$ cat src/rtl/read_operands.sv
// read_operands: operand-fetch stage for the 8-entry register file.
// Captures a fetch request from the decoder, reads the two source
// registers (with bypass of the value committing this cycle), and holds
// the latched operands for the datapath until acknowledged. An 8-bit
// scoreboard tracks registers with a write still in flight; a fetch that
// needs such a register waits until the write commits.
//
// Ports:
//   clk, reset          rising-edge clock, async active-high reset
//   reg0..reg7          current register-file contents
//   write/writenum/data_in  register-file commit (also used for bypass)
//   req, rnA, rnB, useB, mark, marknum   fetch request (sampled in IDLE)
//   ack                 datapath consumes A/B
//   A, B, valid, busy   latched operands and handshake status
//   sb                  scoreboard, bit i = write pending on reg i
module read_operands #(
  parameter int width = 16
) (
  input  logic             clk,
  input  logic             reset,
  input  logic [width-1:0] reg0,
  input  logic [width-1:0] reg1,
  input  logic [width-1:0] reg2,
  input  logic [width-1:0] reg3,
  input  logic [width-1:0] reg4,
  input  logic [width-1:0] reg5,
  input  logic [width-1:0] reg6,
  input  logic [width-1:0] reg7,
  input  logic             write,
  input  logic [2:0]       writenum,
  input  logic [width-1:0] data_in,
  input  logic             req,
  input  logic [2:0]       rnA,
  input  logic [2:0]       rnB,
  input  logic             useB,
  input  logic             mark,
  input  logic [2:0]       marknum,
  input  logic             ack,
  output logic [width-1:0] A,
  output logic [width-1:0] B,
  output logic             valid,
  output logic             busy,
  output logic [7:0]       sb
);

  typedef enum logic [1:0] {S_IDLE, S_WAIT, S_HOLD} state_t;

  state_t           state_q;
  logic [width-1:0] a_q, b_q;
  logic             valid_q, busy_q;
  logic [7:0]       sb_q, sb_d;

  // captured request
  logic [2:0]       rna_q, rnb_q, marknum_q;
  logic             useb_q, mark_q;

  logic [7:0][width-1:0] regs;
  assign regs = {reg7, reg6, reg5, reg4, reg3, reg2, reg1, reg0};

  // In IDLE the live request drives the decision (it is captured the same
  // edge); in WAIT only the captured copy matters.
  logic [2:0]       a_sel, b_sel, mn_sel;
  logic             ub_sel, mk_sel;
  logic             hit_a, hit_b, hazard, fetch, accept;
  logic [width-1:0] op_a, op_b;

  always_comb begin
    a_sel  = rna_q;
    b_sel  = rnb_q;
    ub_sel = useb_q;
    mk_sel = mark_q;
    mn_sel = marknum_q;
    if (state_q == S_IDLE) begin
      a_sel  = rnA;
      b_sel  = rnB;
      ub_sel = useB;
      mk_sel = mark;
      mn_sel = marknum;
    end
    hit_a  = write && (writenum == a_sel);
    hit_b  = write && (writenum == b_sel);
    // a busy bit being cleared this cycle is satisfied by the bypass
    hazard = (sb_q[a_sel] && !hit_a) || (ub_sel && sb_q[b_sel] && !hit_b);
    fetch  = ((state_q == S_IDLE) && req) || (state_q == S_WAIT);
    accept = fetch && !hazard;
    op_a   = hit_a ? data_in : regs[a_sel];
    op_b   = '0;
    if (ub_sel) op_b = hit_b ? data_in : regs[b_sel];
    // clear first, then set: a new producer marked this cycle stays pending
    sb_d = sb_q;
    if (write)           sb_d[writenum] = 1'b0;
    if (accept && mk_sel) sb_d[mn_sel]  = 1'b1;
  end

  always_ff @(posedge clk or posedge reset) begin
    if (reset) begin
      state_q   <= S_IDLE;
      a_q       <= '0;
      b_q       <= '0;
      valid_q   <= 1'b0;
      busy_q    <= 1'b0;
      sb_q      <= '0;
      rna_q     <= '0;
      rnb_q     <= '0;
      useb_q    <= 1'b0;
      mark_q    <= 1'b0;
      marknum_q <= '0;
    end else begin
      sb_q <= sb_d;
      case (state_q)
        S_IDLE: if (req) begin
          rna_q     <= rnA;
          rnb_q     <= rnB;
          useb_q    <= useB;
          mark_q    <= mark;
          marknum_q <= marknum;
          busy_q    <= 1'b1;
          if (accept) begin
            a_q     <= op_a;
            b_q     <= op_b;
            valid_q <= 1'b1;
            state_q <= S_HOLD;
          end else begin
            state_q <= S_WAIT;
          end
        end
        S_WAIT: if (accept) begin
          a_q     <= op_a;
          b_q     <= op_b;
          valid_q <= 1'b1;
          state_q <= S_HOLD;
        end
        S_HOLD: if (ack) begin
          valid_q <= 1'b0;
          busy_q  <= 1'b0;
          state_q <= S_IDLE;
        end
        default: begin
          valid_q <= 1'b0;
          busy_q  <= 1'b0;
          state_q <= S_IDLE;
        end
      endcase
    end
  end

  assign A     = a_q;
  assign B     = b_q;
  assign valid = valid_q;
  assign busy  = busy_q;
  assign sb    = sb_q;

endmodule

$ cat config.mk
export PLATFORM = asap7
export DESIGN_NAME = read_operands
export DESIGN_NICKNAME = d
export VERILOG_FILES = /design/src/rtl/read_operands.sv
export SDC_FILE = /design/constraint.sdc
export NUM_CORES = 1
export LEC_CHECK = 0
export BUFFER_PORTS_ARGS = -buffer_cell BUFx4_ASAP7_75t_R
export CAP_MARGIN = 10
export CORE_MARGIN = 1.5
export CORE_UTILIZATION = 60
export CORNER = WC
export DETAILED_ROUTE_END_ITERATION = 8
export PLACE_DENSITY = 0.89
export SYNTH_ARGS = -nofsm -noshare
export SYNTH_HDL_FRONTEND = slang
export SYNTH_SLANG_ARGS = --single-unit
$ cat constraint.sdc
# times in ps, capacitances in fF
create_clock -name clk -period 1720 [get_ports clk]
set_clock_uncertainty 10 [all_clocks]
set_input_delay 430 -clock clk [delete_from_list [all_inputs] [get_ports clk]]
set_output_delay 430 -clock clk [all_outputs]
set_load 1 [all_outputs]
==> flow_summary.json, run 1 <==
{
  "outcome": "completed",
  "maxCapViolCount": 0,
  "dieWidth_um": 16.06,
  "wl_per_cell_um": 2.670,
  "portBuffers": 204,
  "ys_ff_latch": 55,
  "synth_top_cell_area_share_pct": 20.36,
  "syn-mean-instance-area_um2": 0.1214,
  "ys_top_cells_by_area": "DFFASRHQNx1 (20%), AOI211x1 (17%), AND3x1 (9.2%), OA31x2 (6.8%), BUFx2 (6.3%)",
  "cts_max_level": 2,
  "hold_start": "sb[6]",
  "dieArea_um2": 258.0,
  "holdBufCountCts": 0,
  "clkLatencyLatePin_ps": 89,
  "finalHoldViolCount": 0,
  "cts_tree": "built",
  "postCtsSetupRepairBufs": 0,
  "critPathKind": "input pin to register",
  "fillCellCount": 880,
  "multi_input_area_um2": 69.36,
  "switchingPower_mw": 0.2188,
  "drc_errors": 0,
  "seq_power_share_pct": 15.0,
  "worstMarginPinSlew_ps": 293.3,
  "routed_wl_mm": 3.004,
  "crit_fanout": 38,
  "synth_fa_ha_area_share_pct": 0,
  "p_sw_share_pct": 49.18,
  "slew_headroom_pct": 8.333,
  "cts_resized": 0,
  "place_ws_ps": 466.2,
  "yosysUniqueCellTypes": 31,
  "yosys.area_share.simple_pct": 23.60,
  "p_leak_nw": 1181,
  "synthFlopType": "DFFASRHQNx1",
  "setup_ws_ps": 552.6,
  "vdd_drop_max_mv": 1.512,
  "rows": 47,
  "reg2reg_from": "state_q[1]",
  "hold_ws_ps": 88.27,
  "power_density_nw_per_um2": 3609,
  "yosysWarnings": 1,
  "grt_max_degree": 70,
  "required_ps": 1773,
  "layout.nets": 1193,
  "drive_gt1_share_pct": 33.07,
  "yosysMostFrequentCell": "AND3x1",
  "internal_power_mw": 0.2249,
  "postRouteAntennaNets": 0,
  "grt_usage_pct": 13.35,
  "drtIter0Drc": 297,
  "synthArstFlopShare_pct": 100.0,
  "r2r_cells": 10,
  "core_region_area_um2": 165.1,
  "synth_compound_area_share_pct": 44.15,
  "combPwrFrac_pct": 81.6,
  "synth_top_cell_by_area": "DFFASRHQNx1",
  "synth_common_cells": "AND3x1 (108), INVx1 (106), AOI211x1 (97), BUFx2 (88), OR3x1 (71)",
  "min_path_type": "register to register",
  "grt_pass1_vias": 8191,
  "arrival_ps": 1220,
  "dpl.hpwl_mm": 2.313,
  "yosysSeqAreaShare_pct": 20.36,
  "rr_endpoint": "A[5]",
  "fmax_ghz": 0.8566,
  "clock_sinks": 55,
  "ioPinCount": 205,
  "cp-end-kind": "register",
  "fin_crit_sh_pct": 67.87,
  "grt_pass1_wl_mm": 4.466,
  "synth_xor_area_share_pct": 0,
  "post-route-min-period_ps": 1167,
  "drv_slew": 0,
  "worstSetupStartpointType": "input pin",
  "rsz0062_at_grt": "no",
  "cts-root-buf": "BUFx4",
  "synth_cells": 843,
  "path_clk_slew_ps": 46,
  "hold_end": "sb[6]",
  "vias": 9466,
  "whs_path_depth": 1,
  "clockBufferDepth": 2,
  "grt-ovfl-total": 0,
  "fin_setup_tns_ps": 0,
  "start_util_pct": 61.99,
  "reg2reg_slack_ps": 569,
  "cts_made_buffers": 5,
  "power_frac_clock_pct": 3.4,
  "via_per_inst": 8.414,
  "drt-pass1-iter-count": 4,
  "regArea_um2": 20.85,
  "syn_area_um2": 102.4,
  "syn2layout_area_growth_pct": 20.42,
  "synth_comb_area_leader": "compound AO/OA/AOI/OAI gates",
  "place_congestion": 0.6269,
  "die_h_um": 16.06,
  "finalSetupViolCount": 0,
  "n_antenna_cell": 0
}
-- metrics by stage --
stage / cells / util [%] / power (mW) / area (µm²)
after floorplan: 897 / - / 0.3778 / 104.7
after global placement: 1117 / 74.05 / 0.4210 / 122.3
after detailed placement: 1117 / 74.05 / 0.4253 / 122.3
after CTS: 1125 / 74.65 / 0.4405 / 123.3
after global routing: 1125 / 74.65 / 0.4580 / 123.3
final: 1125 / 74.65 / 0.4449 / 123.3
-- cell usage in the layout, fill, tap and decap left out, types with 6 or more instances in the layout --
master and instances:
NAND2x1 22, OA21x2 33, NOR2x1 16, TIEHIx1 55, AND3x1 108, AO21x1 36
DFFASRHQNx1 55, AND4x1 6, AND2x2 9, BUFx4 209, OR3x1 71, OR5x1 17
AOI211x1 97, INVx1 105, OA31x2 32, AOI21x1 33, OR4x1 6, OAI21x1 49
OR2x2 10, BUFx2 15, AO33x2 18
-- flip-flops by register name, summed over array words and instances (netlist names) --
| register | cells |
|---|---|
| rnb_q | 3 |
| valid | 1 |
| sb | 8 |
| B | 16 |
| marknum_q | 3 |
| state_q | 2 |
| busy | 1 |
| rna_q | 3 |
| mark_q | 1 |
| useb_q | 1 |
| A | 16 |
-- power groups by stage --
stage | sequential, mW | clock [mW] | combinational (mW)
floorplan | 0.0646 | 0 | 0.313
global placement | 0.0670 | 0 | 0.354
detailed placement | 0.0674 | 0 | 0.358
CTS | 0.0664 | 0.0153 | 0.359
global route | 0.0674 | 0.0160 | 0.375
finish | 0.0666 | 0.0151 | 0.363
-- final cells by class --
type	count	area share [%]
Tie cell	55	1.951
Inverter	106	3.772
Timing Repair Buffer	223	18.08
Clock inverter	3	0.3903
Sequential cell	55	16.91
Clock buffer	5	0.4139
Tap cell	94	2.223
Multi-Input combinational cell	584	56.26
-- layer usage --
layer	global-route usage [%]	vias up	wire [µm]
M1	-	3428	-
M7	0	-	0
M5	4.003	0	158
M3	28.57	905	1530
M2	27.76	4968	883
M4	4.200	165	432
M6	0	0	0
-- how the worst max path moves through the flow --
stage | startpoint | to | slack (ps) | cells past startpoint
floorplan | writenum[1] | sb[0] | 762 | 12
global placement | rnB[0] | valid | 473 | 9
detailed placement | rnB[0] | valid | 466 | 9
CTS | rnB[0] | valid | 563 | 9
global route | rnB[0] | valid | 535 | 9
finish | rnB[0] | valid | 553 | 9
-- worst max-delay path: stages --
cell	delay, ps
BUFx4	38
OR2x2	97
AND3x1	50
OR5x1	73
BUFx2	92
OA211x2	189
NOR3x1	61
BUFx3	118
AO21x1	54
-- logic make-up (layout without fill, tap and decap cells) --
logic type,after synthesis,in the layout
other,1,55
flip-flops,55,55
buffers and inverters,203,337
AO/OA/AOI/OAI,317,317
AND/OR/NAND/NOR,267,267
Note: power is estimated with default switching activity, not from simulation.
==> run 2, diff against run 1 <==
Settings changed: CORE_UTILIZATION 60 to 50, PLACE_DENSITY 0.89 to 0.8.
Clock period 1720 ps to 970 ps, I/O delays scaled along.
==> run 2 against run 1 <==
Routed wire length rose by 1.9%. Flip-flop and latch count unchanged. Critical path type is now register to register. Worst setup slack lost 380 ps.
==> flow_summary.json, run 2 (same netlist as run 1, synthesis figures left out) <==
{
  "layout.nets": 1197,
  "grt-ovfl-total": 0,
  "rows": 52,
  "min_path_type": "register to register",
  "drtIter0Drc": 364,
  "dpl.hpwl_mm": 2.369,
  "postCtsSetupRepairBufs": 0,
  "place_congestion": 0.5946,
  "r2r_cells": 8,
  "place_ws_ps": 154.8,
  "postRouteAntennaNets": 0,
  "die_h_um": 17.31,
  "finalHoldViolCount": 0,
  "p_leak_nw": 1194,
  "dieArea_um2": 299.6,
  "reg2reg_from": "state_q[1]",
  "post-route-min-period_ps": 800.0,
  "cts_max_level": 2,
  "whs_path_depth": 1,
  "power_density_nw_per_um2": 6387,
  "grt_pass1_vias": 8396,
  "slew_headroom_pct": 15.89,
  "dieWidth_um": 17.31,
  "drive_gt1_share_pct": 33.33,
  "hold_start": "sb[6]",
  "routed_wl_mm": 3.062,
  "layout_common_cells": "BUFx4 (209), AND3x1 (108), INVx1 (105)",
  "cts_made_buffers": 5,
  "final_area_um2": 124.1,
  "finalSetupViolCount": 0,
  "via_per_inst": 8.306,
  "clkLatencyLatePin_ps": 90,
  "worstMarginPinSlew_ps": 269.2,
  "final_common_cell": "BUFx4",
  "cts_resized": 0,
  "cts-root-buf": "BUFx4",
  "final_core_util_pct": 62.03,
  "fin_crit_sh_pct": 82.48,
  "fin_setup_tns_ps": 0,
  "n_antenna_cell": 0,
  "grt_max_degree": 65,
  "cts_tree": "built",
  "drv_slew": 0,
  "fmax_ghz": 1.250,
  "required_ps": 1024,
  "holdBufCountCts": 0,
  "fillCellCount": 1095,
  "drt-pass1-iter-count": 4,
  "rsz0062_at_grt": "no",
  "grt_usage_pct": 11.85,
  "drc_errors": 0,
  "cp-end-kind": "register",
  "start_util_pct": 51.15,
  "core_region_area_um2": 200.2,
  "wl_per_cell_um": 2.688,
  "arrival_ps": 854,
  "setup_ws_ps": 170.0,
  "grt_pass1_wl_mm": 4.558,
  "critPathKind": "register to register",
  "crit_fanout": 33,
  "outcome": "completed",
  "clockBufferDepth": 2,
  "placed_cell_area_um2": 123.0,
  "worstSetupStartpointType": "register",
  "vdd_drop_max_mv": 2.298,
  "clock_sinks": 55,
  "syn2layout_area_growth_pct": 21.26,
  "vias": 9460,
  "hold_end": "sb[6]",
  "maxCapViolCount": 0,
  "path_clk_slew_ps": 48,
  "rr_endpoint": "state_q[1]",
  "portBuffers": 204,
  "ioPinCount": 205,
  "reg2reg_slack_ps": 170
}
-- run 2: final cells by class --
type,count,area [µm²],share of cell area [%]
Multi-Input combinational cell,584,69.36,55.87
Timing Repair Buffer,227,22.72,18.30
Sequential cell,55,20.85,16.79
Inverter,106,4.651,3.746
Tap cell,104,3.033,2.443
Tie cell,55,2.406,1.938
Clock buffer,6,0.6853,0.5520
Clock inverter,2,0.4520,0.3641
-- run 2: worst max-delay path by stage --
stage	startpoint	end	slack, ps	cells past startpoint
2_1_floorplan	writenum[1]	sb[0]	199	12
3_3_place_gp	rnB[1]	state_q[1]	158	8
3_5_place_dp	rnB[1]	state_q[1]	155	8
4_1_cts	state_q[1]	sb[6]	175	8
5_1_grt	state_q[1]	state_q[1]	147	8
6_report	state_q[1]	state_q[1]	170	8
-- run 2: critical path, cell delays in order (launching register included) --
cell         delay, ps
DFFASRHQNx1        137
NAND2x2            108
NAND2x1             56
OA211x2            111
AO33x2              77
OA211x2             56
BUFx3               82
OR3x1               94
NAND2x1             33
-- run 2: routing by layer --
metal	share of wire (%)	track usage, %	wire length (µm)	up-vias
M1	-	-	-	3436
M2	30	24.94	929	5048
M3	50	24.65	1516	835
M4	15	4.537	461	141
M5	5.0	3.427	154	0
M6	0	0	0	0
M7	0	0	0	-
-- run 2: power by group --
group          leakage, nW  switching [mW]  total [mW]  internal [mW]
logic                 1040           0.349       0.645          0.295
registers              142          0.0210       0.118         0.0967
clock network         15.7          0.0188      0.0303         0.0115
total                 1190           0.389       0.793          0.403
-- run 2: through the flow --
stage | instances | power [mW] | hold WS [ps]
3_3_place_gp | 1131 | 0.7534 | 82.80
4_1_cts | 1139 | 0.7895 | 81.64
5_1_grt | 1139 | 0.8211 | 84.49
3_5_place_dp | 1131 | 0.7595 | 81.54
6_report | 1139 | 0.7930 | 82.03
2_1_floorplan | 897 | 0.6692 | 74.26
==> run 3, diff against run 2 <==
Clock period 970 ps to 675 ps, I/O delays scaled along.
==> run 3 against run 2 <==
Total power grew 48%. Die area is the same. Cell area grew 1.5%. Largest power group unchanged. Sequential share of layout area shrank 0.25 points. Largest cell class unchanged. Flip-flop and latch count is the same. Combinational power grew 49%. Hold slack gained 2.2 ps. Final cell count grew 1.7%. First-iteration DRC count shrank 16%. Utilization grew 0.94 points. Maximum frequency grew 21%.
==> flow_summary.json, run 3 (same netlist as run 1, synthesis figures left out) <==
{
  "outcome": "completed",
  "routed_wl_mm": 3.170,
  "dpl.hpwl_mm": 2.463,
  "regArea_um2": 20.85,
  "drv_slew": 0,
  "min_path_type": "register to register",
  "wl_per_cell_um": 2.737,
  "cts_made_buffers": 5,
  "fin_total_pwr_mw": 1.174,
  "die_h_um": 17.31,
  "postRouteAntennaNets": 0,
  "layout_common_cells": "BUFx4 (210), AND3x1 (108), INVx1 (104)",
  "n_antenna_cell": 0,
  "fin_crit_sh_pct": 98.05,
  "power_density_nw_per_um2": 9319,
  "core_region_area_um2": 200.2,
  "drive_gt1_share_pct": 34.63,
  "required_ps": 727,
  "grt_usage_pct": 12.24,
  "portBuffers": 204,
  "critPathKind": "register to register",
  "hold_ws_ps": 84.20,
  "slew_headroom_pct": 34.15,
  "final_common_cell": "BUFx4",
  "syn2layout_area_growth_pct": 23.10,
  "maxCapViolCount": 0,
  "place_ws_ps": 18.02,
  "ioPinCount": 205,
  "via_per_inst": 8.237,
  "drt-pass1-iter-count": 4,
  "path_clk_slew_ps": 43,
  "drc_errors": 0,
  "p_leak_nw": 1237,
  "finalSetupViolCount": 0,
  "place_congestion": 0.6013,
  "start_util_pct": 51.15,
  "post-route-min-period_ps": 661.8,
  "grt_pass1_wl_mm": 4.699,
  "cts_max_level": 2,
  "rows": 52,
  "grt_pass1_vias": 8433,
  "setup_ws_ps": 13.16,
  "crit_fanout": 48,
  "grt-ovfl-total": 0,
  "cp-end-kind": "register",
  "fmax_ghz": 1.511,
  "arrival_ps": 714,
  "vias": 9538,
  "layout.nets": 1216,
  "dieWidth_um": 17.31,
  "instances_no_fill": 1158,
  "cts-root-buf": "BUFx4",
  "grt_max_degree": 65,
  "drtIter0Drc": 305,
  "worstMarginPinSlew_ps": 210.7,
  "place_inst": 1150,
  "worstSetupStartpointType": "register",
  "fin_setup_tns_ps": 0,
  "rsz0062_at_grt": "no",
  "fillCellCount": 1081,
  "clockBufferDepth": 2,
  "vdd_drop_max_mv": 3.606,
  "holdBufCountCts": 0,
  "clock_sinks": 55,
  "finalHoldViolCount": 0,
  "clkLatencyLatePin_ps": 90,
  "dieArea_um2": 299.6,
  "multi_input_area_um2": 69.36,
  "cts_tree": "built"
}
run 3: final timing paths:
kind,depth (start not counted),end,slack [ps],start
setup reg to reg,9,A[12],13,state_q[0]
max in group asynchronous,3,marknum_q[2],391,reset
hold reg to reg,1,sb[2],84,sb[2]
setup / recovery,9,A[12],13,state_q[0]
hold / removal,1,sb[2],84,sb[2]
min in group asynchronous,2,B[6],121,reset
run 3: final cells by class:
cell class	count	share of cell area, %
inverter	106	3.702
timing repair buffer	246	19.64
tap	104	2.406
multi-input combinational	584	55.03
tie	55	1.909
clock buffer	7	0.7057
sequential	55	16.54
clock inverter	1	0.05784
run 3: worst max-delay path, cell delays in order (launching register included):
cell and delay, ps:
DFFASRHQNx1 112, NAND2x2 74, BUFx6f 57, OR2x2 46, BUFx4 89, AND3x1 64
AOI211x1 17, OR5x1 89, OA21x2 37, AOI21x1 19
run 3: layer usage:
metal  track usage [%]  vias up  routed length [µm]
M4               4.356      134                 464
M5               3.320        0                 153
M7                   0        -                   0
M6                   0        0                   0
M2               26.44     5014                1008
M1                   -     3474                   -
M3               25.26      916                1544
run 3: per-stage QoR:
stage	util, %	cell area [µm²]
finish	62.97	126.0
global route	62.97	126.0
CTS	62.94	126.0
detailed placement	62.46	125.0
global placement	62.46	125.0
floorplan	-	104.8
run 3: timing repair:
item                       in CTS  in global routing
setup buffers                   0                  0
setup endpoints to repair       0                  7
gates resized for setup         0                  2
run 3: where the power goes:
group	switching, mW	internal [mW]
Combinational	0.517	0.444
Clock	0.0246	0.0198
Sequential	0.0292	0.139
